[config.mk]
export PLATFORM = asap7
export DESIGN_NAME = hilo_unit_flat
export DESIGN_NICKNAME = d
export VERILOG_FILES = /design/src/rtl/muldiv_pkg.sv /design/src/rtl/hilo_unit_if.sv /design/src/rtl/hilo_regfile.sv /design/src/rtl/hilo_unit.sv /design/src/flat_wrapper.sv
export SDC_FILE = /design/constraint.sdc
export NUM_CORES = 1
export LEC_CHECK = 0
export ABC_AREA = 1
export BUFFER_PORTS_ARGS = -buffer_cell BUFx3_ASAP7_75t_R
export CAP_MARGIN = 20
export CELL_PAD_IN_SITES_DETAIL_PLACEMENT = 1
export CELL_PAD_IN_SITES_GLOBAL_PLACEMENT = 1
export CORE_ASPECT_RATIO = 1.5
export CORE_UTILIZATION = 30
export CORNER = TC
export CTS_BUF_LIST = BUFx8_ASAP7_75t_R BUFx16f_ASAP7_75t_R
export DETAILED_ROUTE_END_ITERATION = 10
export HOLD_SLACK_MARGIN = 10.0
export PLACE_DENSITY = 0.61
export SYNTH_ARGS = -nofsm -noshare
export SYNTH_HDL_FRONTEND = slang
export SYNTH_SLANG_ARGS = --single-unit
[constraint.sdc]
# times in ps, capacitances in fF
create_clock -name clk -period 610 [get_ports clk]
set_input_delay 122 -clock clk [delete_from_list [all_inputs] [get_ports clk]]
set_output_delay 122 -clock clk [all_outputs]
set_load 1 [all_outputs]
[src/rtl/muldiv_pkg.sv]
// Shared definitions for the multiply/divide datapath blocks.
//   CNT_W       : width of the multiply latency down-counter
//   cnt_t       : counter type
//   mul_state_e : HI/LO control state encoding (IDLE / BUSY)
package muldiv_pkg;

  localparam int unsigned CNT_W = 4;

  typedef logic [CNT_W-1:0] cnt_t;

  typedef enum logic {
    ST_IDLE = 1'b0,
    ST_BUSY = 1'b1
  } mul_state_e;

endpackage

[src/rtl/hilo_unit_if.sv]
// Request/response bundle of the HI/LO unit.
//   requests  : mul_start, prod_in[63:0], mthi, mtlo, wdata[31:0], mfhi, mflo
//   responses : rdata[31:0], rvalid, stall, busy, hi[31:0], lo[31:0]
// master = requester side, slave = hilo_unit side.
interface hilo_unit_if;

  logic        mul_start;
  logic [63:0] prod_in;
  logic        mthi;
  logic        mtlo;
  logic [31:0] wdata;
  logic        mfhi;
  logic        mflo;
  logic [31:0] rdata;
  logic        rvalid;
  logic        stall;
  logic        busy;
  logic [31:0] hi;
  logic [31:0] lo;

  modport master (
    output mul_start, prod_in, mthi, mtlo, wdata, mfhi, mflo,
    input  rdata, rvalid, stall, busy, hi, lo
  );

  modport slave (
    input  mul_start, prod_in, mthi, mtlo, wdata, mfhi, mflo,
    output rdata, rvalid, stall, busy, hi, lo
  );

endinterface

[src/rtl/hilo_regfile.sv]
// HI/LO architectural registers with independent write enables.
//   clk, reset     : clock, asynchronous active-high reset (clears both)
//   hi_we, hi_wd   : HI write enable / data
//   lo_we, lo_wd   : LO write enable / data
//   hi, lo         : current register contents
module hilo_regfile (
  input  logic        clk,
  input  logic        reset,
  input  logic        hi_we,
  input  logic [31:0] hi_wd,
  input  logic        lo_we,
  input  logic [31:0] lo_wd,
  output logic [31:0] hi,
  output logic [31:0] lo
);

  logic [31:0] hi_q, hi_d;
  logic [31:0] lo_q, lo_d;

  always_comb begin
    hi_d = hi_q;
    lo_d = lo_q;
    if (hi_we) hi_d = hi_wd;
    if (lo_we) lo_d = lo_wd;
  end

  always_ff @(posedge clk or posedge reset) begin
    if (reset) begin
      hi_q <= '0;
      lo_q <= '0;
    end else begin
      hi_q <= hi_d;
      lo_q <= lo_d;
    end
  end

  assign hi = hi_q;
  assign lo = lo_q;

endmodule

[src/rtl/hilo_unit.sv]
// HI/LO unit: sequences multiplier result capture into HI/LO and serves
// mthi/mtlo writes and mfhi/mflo reads.
//   MUL_LATENCY : edges from mul_start acceptance to product capture (1..15)
//   clk, reset  : clock, asynchronous active-high reset
//   bus (slave) : requests in, registered read data / status out
// While a multiply is in flight every request is stalled and must be held.
module hilo_unit
  import muldiv_pkg::*;
#(
  parameter int unsigned MUL_LATENCY = 4
) (
  input  logic        clk,
  input  logic        reset,
  hilo_unit_if.slave  bus
);

  mul_state_e  state_q, state_d;
  cnt_t        cnt_q, cnt_d;
  logic [31:0] rdata_q, rdata_d;
  logic        rvalid_q, rvalid_d;

  logic        hi_we, lo_we;
  logic [31:0] hi_wd, lo_wd;
  logic [31:0] hi_r, lo_r;
  logic        any_req;

  assign any_req = bus.mul_start | bus.mthi | bus.mtlo | bus.mfhi | bus.mflo;

  always_comb begin
    state_d  = state_q;
    cnt_d    = cnt_q;
    rdata_d  = rdata_q;
    rvalid_d = 1'b0;
    hi_we    = 1'b0;
    lo_we    = 1'b0;
    hi_wd    = bus.wdata;
    lo_wd    = bus.wdata;
    case (state_q)
      ST_IDLE: begin
        hi_we = bus.mthi;
        lo_we = bus.mtlo;
        // Reads sample the register outputs, i.e. the value before any
        // same-cycle write lands.
        if (bus.mfhi) begin
          rdata_d  = hi_r;
          rvalid_d = 1'b1;
        end else if (bus.mflo) begin
          rdata_d  = lo_r;
          rvalid_d = 1'b1;
        end
        if (bus.mul_start) begin
          state_d = ST_BUSY;
          cnt_d   = cnt_t'(MUL_LATENCY);
        end
      end
      ST_BUSY: begin
        cnt_d = cnt_q - 1'b1;
        if (cnt_q == cnt_t'(1)) begin
          state_d = ST_IDLE;
          hi_we   = 1'b1;
          lo_we   = 1'b1;
          hi_wd   = bus.prod_in[63:32];
          lo_wd   = bus.prod_in[31:0];
        end
      end
      default: state_d = ST_IDLE;
    endcase
  end

  always_ff @(posedge clk or posedge reset) begin
    if (reset) begin
      state_q  <= ST_IDLE;
      cnt_q    <= '0;
      rdata_q  <= '0;
      rvalid_q <= 1'b0;
    end else begin
      state_q  <= state_d;
      cnt_q    <= cnt_d;
      rdata_q  <= rdata_d;
      rvalid_q <= rvalid_d;
    end
  end

  hilo_regfile u_regfile (
    .clk   (clk),
    .reset (reset),
    .hi_we (hi_we),
    .hi_wd (hi_wd),
    .lo_we (lo_we),
    .lo_wd (lo_wd),
    .hi    (hi_r),
    .lo    (lo_r)
  );

  assign bus.busy   = (state_q == ST_BUSY);
  assign bus.stall  = (state_q == ST_BUSY) & any_req;
  assign bus.rdata  = rdata_q;
  assign bus.rvalid = rvalid_q;
  assign bus.hi     = hi_r;
  assign bus.lo     = lo_r;

endmodule

[src/flat_wrapper.sv]
// flat-port wrapper written by rule: the top's interface ports become plain ports
module hilo_unit_flat import muldiv_pkg::*;
#(
  parameter int unsigned MUL_LATENCY = 4
)
  (clk, reset, bus_mul_start, bus_prod_in, bus_mthi, bus_mtlo, bus_wdata, bus_mfhi, bus_mflo, bus_rdata, bus_rvalid, bus_stall, bus_busy, bus_hi, bus_lo);
  hilo_unit_if bus_i ();
  input  logic clk;
  input  logic reset;
  input wire logic [$bits(bus_i.mul_start)-1:0] bus_mul_start;
  input wire logic [$bits(bus_i.prod_in)-1:0] bus_prod_in;
  input wire logic [$bits(bus_i.mthi)-1:0] bus_mthi;
  input wire logic [$bits(bus_i.mtlo)-1:0] bus_mtlo;
  input wire logic [$bits(bus_i.wdata)-1:0] bus_wdata;
  input wire logic [$bits(bus_i.mfhi)-1:0] bus_mfhi;
  input wire logic [$bits(bus_i.mflo)-1:0] bus_mflo;
  output wire logic [$bits(bus_i.rdata)-1:0] bus_rdata;
  output wire logic [$bits(bus_i.rvalid)-1:0] bus_rvalid;
  output wire logic [$bits(bus_i.stall)-1:0] bus_stall;
  output wire logic [$bits(bus_i.busy)-1:0] bus_busy;
  output wire logic [$bits(bus_i.hi)-1:0] bus_hi;
  output wire logic [$bits(bus_i.lo)-1:0] bus_lo;
  assign bus_i.mul_start = bus_mul_start;
  assign bus_i.prod_in = bus_prod_in;
  assign bus_i.mthi = bus_mthi;
  assign bus_i.mtlo = bus_mtlo;
  assign bus_i.wdata = bus_wdata;
  assign bus_i.mfhi = bus_mfhi;
  assign bus_i.mflo = bus_mflo;
  assign bus_rdata = bus_i.rdata;
  assign bus_rvalid = bus_i.rvalid;
  assign bus_stall = bus_i.stall;
  assign bus_busy = bus_i.busy;
  assign bus_hi = bus_i.hi;
  assign bus_lo = bus_i.lo;
  hilo_unit #(.MUL_LATENCY(MUL_LATENCY)) u_core (.clk(clk), .reset(reset), .bus(bus_i));
endmodule
# [Word level (Yosys, flattened, before mapping)]
# Index checks and enable logic that the tools add are counted.
# Widths: inputs -> output; s select.
[totals] wordCells=34 output_inout_bits=99 regBits=102 inputBits=103
[classes] n_mux=17 n_eq_ne=2 reduce_logical=2 bitwise=6 add_sub_neg=1
[ops] operator="$mux 32" n=6
[ops] operator="$pmux 4 s2" n=1
[ops] operator="$mux 1" n=6
[ops] operator="$pmux 1 s2" n=3
[ops] operator="$eq 4x1->1 const B" n=1
[ops] operator="$mux 4" n=1
[ops] operator="$or 1x1->1" n=4
[ops] operator="$sub 4x1->4 const B" n=1
[ops] operator="$ne 2x2->1 const B" n=1
[ops] operator="$reduce_and 2->1" n=1
[ops] operator="$reduce_bool 2->1" n=1
[ops] operator="$and 1x1->1" n=1
[ops] operator="$not 1->1" n=1

# [Longest topological paths before layout]
# Gate-level depths: netlist of the first run.
[logic_depth] depth_word=5 depth_mapped=7 ltp_nobuf=5

# [Hierarchy]
# From an unflattened synthesis of the first run, not the netlist that was laid out.
[hier_totals] hier_cells=732 area_unflattened_um2=101.389
[modules_own_cells] module="hilo_unit" area_each_um2=57.504 cells_per_inst=460 seq_area_each_um2=14.405 instances=1
[modules_own_cells] module="hilo_regfile" area_each_um2=43.886 cells_per_inst=272 seq_area_each_um2=24.261 instances=1

# [Least setup slack after synthesis of the first run]
# No wires, ideal clock.
[synth_path] path_kind="in2out" start="in bus_mfhi" end="out bus_stall" path_slack_ps=277.2 path_buffers=1 required_time_ps=488.0 arrival_ps=210.8 path_stages=3 cell_sequence="BUFx2 OR4x1 OA21x2"
[synth_via] elab_chain_cells=3
[synth_lines] element="start: declaration" line="flat_wrapper.sv:15" text="input wire logic [$bits(bus_i.mfhi)-1:0] bus_mfhi;"
[synth_lines] element="$or 1x1->1 (2 in series)" line="hilo_unit.sv:27" text="assign any_req = bus.mul_start | bus.mthi | bus.mtlo | bus.mfhi | bus.mflo;"
[synth_lines] element="$and 1x1->1" line="hilo_unit.sv:96" text="assign bus.stall = (state_q == ST_BUSY) & any_req;"
[synth_lines] element="end: declaration" line="flat_wrapper.sv:19" text="output wire logic [$bits(bus_i.stall)-1:0] bus_stall;"
# Every way passes these cells.

# [Worst setup path in the final report of the first run]
[layout_path] start="reg u_core.state_q (netlist: u_core.bus.busy)" end="reg u_core.u_regfile.hi_q[14] (netlist: u_core.u_regfile.hi[14])"
[layout_via] elab_chain_cells=2 elab_cells_between_ends=3 classes_between="mux: 2; bitwise: 1"
[layout_lines] element="start: declaration" line="hilo_unit.sv:17" text="mul_state_e state_q, state_d;"
[layout_lines] element="start signal: assignment" line="hilo_unit.sv:77" text="state_q <= state_d;"
[layout_lines] element="$not 1->1"
[layout_lines] element="$pmux 1 s2" line="hilo_unit.sv:38" text="case (state_q)"
[layout_lines] element="end signal: assignment" line="hilo_regfile.sv:32" text="hi_q <= hi_d;"
[layout_lines] element="end: declaration" line="hilo_regfile.sv:17" text="logic [31:0] hi_q, hi_d;"
# Several ways; a longest one is shown, not always the timed one.
# A chain may end at the register's enable or synchronous reset.

==> results_dict.tcl, run 1 <==
set metrics [dict create \
    drcViolationCount 0 \
    clockBufferDepth 2 \
    worstHoldStart "u_core.bus.rdata[26]" \
    grt.total_usage 0.08167 \
    grt_pass1_vias 7223 \
    setup_violations 0 \
    grt_max_degree 101 \
    whs_ps 69.68 \
    layout-drive-gt1-share 0.2346 \
    place_congestion 0.5423 \
    postCtsSetupRepairBufs 0 \
    start_util 0.3051 \
    cts_tree "done" \
    dieArea_um2 386.4 \
    critical_path.top_delay_family "compound AO/OA/AOI/OAI gates" \
    synthCells 732 \
    r2r_start "u_core.bus.busy" \
    period_needed_ps 361.9 \
    fill_cells 1988 \
    via_per_inst 6.143 \
    cts.sinks 102 \
    syn_area_per_cell_um2 0.1272 \
    grt_pass1_wl_um 3903 \
    slew_viol_final 0 \
    design.core.area_um2 305.2 \
    path_buf_inv 2 \
    fin_setup_tns_ps 0 \
    mostFrequentLayoutCells "207 x BUFx3, 165 x INVx1, 135 x NOR2x1" \
    critPathLaunchType "register" \
    arrival_ps 400 \
    rrSetupSlack_ps 248 \
    hold_violations 0 \
    ys_types 21 \
    ctsHtreeMaxLevel 3 \
    final_common_cell "BUFx3" \
    grt_busiest_layer "M3" \
    wl_m2_um 925 \
    required_ps 648 \
    crit_type "reg2reg" \
    clock_skew_ps 3.754 \
    m2_usage 0.1657 \
    grt_overflow 0 \
    finalCritPeriodShare 0.5933 \
    comb_power_share 0.602 \
    critical_path.endpoint_type "register" \
    switchingPower_uw 581.9 \
    p_sw_frac 0.4395 \
    slowest_stage "OAI21x1" \
    status "finished clean" \
    max_stage_delay_ps 93 \
    ctsResizeCount 0 \
    dr_wl_m4_um 211 \
    max_freq_mhz 2763 \
    r2r-end "u_core.u_regfile.hi[14]" \
    die_w_um 16.39 \
    postRouteAntennaNets 0 \
    rsz0062_at_grt "no" \
    cap_violations 0 \
    slew_headroom 0.1101 \
    worst-r2r-cell-count 6 \
    holdPathEnd "u_core.bus.rdata[26]" \
    syn_area_um2 93.14 \
    wl_m3_um 1265 \
    cts_hold_buf 0 \
    vias 7151 \
    n_antenna_cell 0 \
    hpwl_um 1805 \
    dr.pass1.iters 4 \
    syn_to_final_growth_pct 27.50 \
    clk_pin_slew_worst_paths_ps 19 \
    crit_path_cell_trace "INVx5 > NAND2x2 > OAI21x1 > BUFx3 > NOR2x1 > AOI21x1" \
    use_m3 0.1678 \
    yosysWarnings 1 \
    ios 202 \
    use_m4 0.02916 \
    hold_path.class "reg2reg" \
    power_density_nw_per_um2 11150 \
    synth_seq_cells 102 \
    finalPower_uw 1324 \
    drt-initial-drc-count 133 \
    routed_wl_um 2548 \
    seq_area_frac_synth 0.4152 \
    worst_pin_slew_ps 284.8 \
    clock_latency_ps 58 \
    nets 1104 \
    io_buffers 201 \
    p_leak_uw 0.07958 \
    numCtsBuffers 9 \
    hold_depth 3 \
    cts_root_buf "BUFx8" \
    seq_power_share 0.298 \
    p_clk_frac 0.100 \
    die_h_um 23.58 \
    critPathMaxFanout 17 \
    vdd.ir_drop.worst_v 0.004169 \
    routedWlPerCell_um 2.189 \
    rows 79 \
    internal_power_uw 742.0 \
]
## state kept, by name, summed over array words and instances, names as in the netlist
signal and flops:
u_core.cnt_q 4, u_core.u_regfile.hi 32, u_core.u_regfile.lo 32, u_core.bus.rdata 32, u_core.bus.busy 1, u_core.bus.rvalid 1
## power groups by stage
stage	clock network [uW]	registers (uW)	logic, uW
floorplan	0	396	595
global placement	0	400	803
detailed placement	0	401	806
CTS	136	395	809
global route	142	399	847
finish	132	394	798
## worst max-delay path by stage
stage | cells past startpoint | to | slack [ps] | startpoint
5_1_grt | 6 | u_core.u_regfile.hi[13] | 230 | u_core.bus.busy
4_1_cts | 6 | u_core.u_regfile.hi[14] | 246 | u_core.bus.busy
6_report | 6 | u_core.u_regfile.hi[14] | 248 | u_core.bus.busy
2_1_floorplan | 1 | u_core.bus.busy | 217 | reset
3_3_place_gp | 6 | u_core.u_regfile.hi[14] | 251 | u_core.bus.busy
3_5_place_dp | 6 | u_core.u_regfile.hi[14] | 242 | u_core.bus.busy
## logic make-up (layout without fill, tap and decap cells)
family,after synthesis,count (layout),synth area share
DFF,102,102,0.4152
buffers and inverters,221,394,0.1268
other,1,102,0.0004696
and+or+nand+nor,206,206,0.1951
AOI/OAI and AO/OA,202,202,0.2625
## cell usage after synthesis (all sizes together)
| cell type | instances | area (um^2) |
|---|---|---|
| INV | 166 | 7.319 |
| OR3 | 64 | 5.599 |
| TIEHI | 1 | 0.04374 |
| OR4 | 1 | 0.1021 |
| OAI21 | 3 | 0.3499 |
| BUF | 55 | 4.491 |
| DFFASRHQN | 102 | 38.67 |
| OA21 | 3 | 0.3062 |
| NAND3 | 1 | 0.1604 |
| OA22 | 2 | 0.2916 |
| AO21 | 34 | 2.974 |
| NAND2 | 4 | 0.4082 |
| OAI22 | 64 | 9.331 |
| NOR2 | 135 | 11.81 |
| AND2 | 1 | 0.08748 |
| AOI21 | 96 | 11.20 |
## worst reg2reg max path, stage by stage (launching register included)
cell and delay [ps]:
DFFASRHQNx1 87, INVx5 25, NAND2x2 18, OAI21x1 93, BUFx3 71, NOR2x1 33
AOI21x1 16
## area by class of cell
| cell class | count | area (um^2) | area share |
|---|---|---|---|
| multi-input cells | 408 | 42.62 | 0.3589 |
| tie cells | 102 | 4.461 | 0.03757 |
| repair buffers | 212 | 18.84 | 0.1586 |
| flip-flops and latches | 102 | 38.67 | 0.3256 |
| inverters | 166 | 7.348 | 0.06188 |
| clock inverters | 5 | 0.2916 | 0.002455 |
| clock buffers | 11 | 1.925 | 0.01621 |
| well taps | 158 | 4.607 | 0.03880 |
## per-layer routing
layer | part of all wire | vias to the layer above
M3 | 0.50 | 363
M4 | 0.083 | 114
M5 | 0.057 | 0
M6 | 0 | 0
M1 | - | 2748
M2 | 0.36 | 3926
M7 | 0 | -
## per-stage QoR
step	cell area [um^2]	instances	setup WS (ps)	utilization
final	118.8	1164	248.1	0.3891
after global placement	116.5	1148	251.1	0.3818
after CTS	118.8	1164	246.0	0.3891
after global routing	118.8	1164	229.8	0.3891
after floorplan	97.55	833	217.0	-
after detailed placement	116.5	1148	242.3	0.3818
No activity file was read; power rests on OpenSTA's default activity.
==> inputs of run 2 (changes only) <==
==> constraint.sdc (replaced) <==
# times in ps, capacitances in fF
create_clock -name clk -period 375 [get_ports clk]
set_input_delay 75 -clock clk [delete_from_list [all_inputs] [get_ports clk]]
set_output_delay 75 -clock clk [all_outputs]
set_load 1 [all_outputs]
==> run 2 against run 1 <==
Sequential share of layout area down 0.43 points. Clock skew fell by 0.31 ps. Non-clock buffer count is 9 higher. Critical path type unchanged. Critical endpoint is now u_core.u_regfile.lo[13].
==> results_dict.tcl, run 2 (synthesis results as in run 1) <==
set metrics [dict create \
    status "finished clean" \
    slew_headroom 0.4180 \
    hold_path.class "in2async" \
    critPathMaxFanout 63 \
    m2_usage 0.1665 \
    layout-drive-gt1-share 0.2414 \
    rrSetupSlack_ps 57 \
    n_antenna_cell 0 \
    drcViolationCount 0 \
    dr.pass1.iters 3 \
    place_congestion 0.5336 \
    grt_busiest_layer "M3" \
    timing.final.ws_setup_ps 57.05 \
    worst_pin_slew_ps 186.2 \
    seq_power_share 0.296 \
    drt-initial-drc-count 157 \
    required_ps 414 \
    die_h_um 23.58 \
    rows 79 \
    syn_to_final_growth_pct 29.20 \
    critical_path.endpoint_type "register" \
    hold_violations 0 \
    slew_viol_final 0 \
    dieArea_um2 386.4 \
    start_util 0.3051 \
    clockBufferDepth 2 \
    power_density_nw_per_um2 18030 \
    internal_power_uw 1229 \
    grt_overflow 0 \
    grt.total_usage 0.08133 \
    postCtsSetupRepairBufs 0 \
    setup_violations 0 \
    clock_skew_ps 3.448 \
    use_m3 0.1678 \
    clock_latency_ps 57 \
    clk_pin_slew_worst_paths_ps 19 \
    cts_tree "done" \
    fill_cells 1983 \
    fin_setup_tns_ps 0 \
    p_leak_uw 0.08250 \
    design.core.area_um2 305.2 \
    routedWlPerCell_um 2.156 \
    period_needed_ps 317.9 \
    nets 1113 \
    switchingPower_uw 940.6 \
    rsz0062_at_grt "no" \
    p_sw_frac 0.4336 \
    cts_root_buf "BUFx8" \
    ctsResizeCount 0 \
    postRouteAntennaNets 0 \
    vdd.ir_drop.worst_v 0.005404 \
    cts_hold_buf 0 \
    final_common_cell "BUFx3" \
    max_freq_mhz 3145 \
    r2r_start "u_core.cnt_q[0]" \
    vias 7218 \
    crit_type "reg2reg" \
    cap_violations 0 \
    mostFrequentLayoutCells "213 x BUFx3, 165 x INVx1, 135 x NOR2x1" \
    r2r-end "u_core.u_regfile.lo[13]" \
    io_buffers 201 \
    p_clk_frac 0.109 \
    via_per_inst 6.153 \
    ctsHtreeMaxLevel 3 \
    numCtsBuffers 9 \
    die_w_um 16.39 \
    grt_pass1_vias 7131 \
    cts.sinks 102 \
    finalCritPeriodShare 0.8479 \
    critPathLaunchType "register" \
    pre_cts_ws_ps 94.80 \
    grt_pass1_wl_um 3872 \
    grt_max_degree 64 \
    ios 202 \
    use_m4 0.03070 \
    hpwl_um 1851 \
    comb_power_share 0.596 \
    arrival_ps 357 \
    routed_wl_um 2529 \
    worst-r2r-cell-count 5 \
]
-- run 2: cell count changes in the layout (fill, tap and decap cells not counted), sizes merged --
cell  change
BUF      +11
INV       -2
-- run 2: per-layer routing --
metal,routed length (um),vias to the layer above
M7,0,-
M6,0,0
M5,133,0
M4,197,112
M3,1279,333
M2,918,4007
M1,-,2766
-- run 2: worst max path at each step --
stage / from / to / slack, ps
final: u_core.cnt_q[0] / u_core.u_regfile.lo[13] / 57
after global routing: u_core.cnt_q[0] / u_core.u_regfile.lo[13] / 72
after CTS: u_core.bus.busy / bus_stall / 84
after detailed placement: u_core.bus.busy / u_core.u_regfile.hi[14] / 95
after global placement: u_core.bus.busy / u_core.u_regfile.hi[14] / 97
after floorplan: reset / u_core.bus.busy / 29
-- run 2: final cells by class --
class	instances	area (um^2)	area share
clock inverter	3	0.2041	0.001696
multi-input combinational	408	42.62	0.3542
tap	158	4.607	0.03829
timing repair buffer	221	20.15	0.1675
clock buffer	13	2.274	0.01890
tie	102	4.461	0.03708
sequential	102	38.67	0.3213
inverter	166	7.348	0.06107
-- run 2: worst max-delay path, stage by stage, from the launching register on --
cell,delay [ps]
DFFASRHQNx1,57
INVx1,26
NAND3x1,41
BUFx10,47
OR3x1,59
AOI21x1,12
-- run 2: per-stage QoR --
stage	instance area, um^2	std cells	hold WS (ps)	utilization	power, uW
after global routing	120.3	1173	35.33	0.3942	2279
after CTS	120.3	1173	37.20	0.3942	2197
after floorplan	97.55	833	70.57	-	1611
after detailed placement	117.9	1157	70.83	0.3861	1959
final	120.3	1173	37.96	0.3942	2169
after global placement	117.9	1157	70.35	0.3861	1954
-- run 2: power groups by stage --
stage / clock, uW / sequential [uW] / combinational [uW]
after floorplan: 0 / 644 / 968
after global placement: 0 / 651 / 1300
after CTS: 242 / 643 / 1310
final: 236 / 641 / 1290
after detailed placement: 0 / 652 / 1310
after global routing: 252 / 651 / 1380
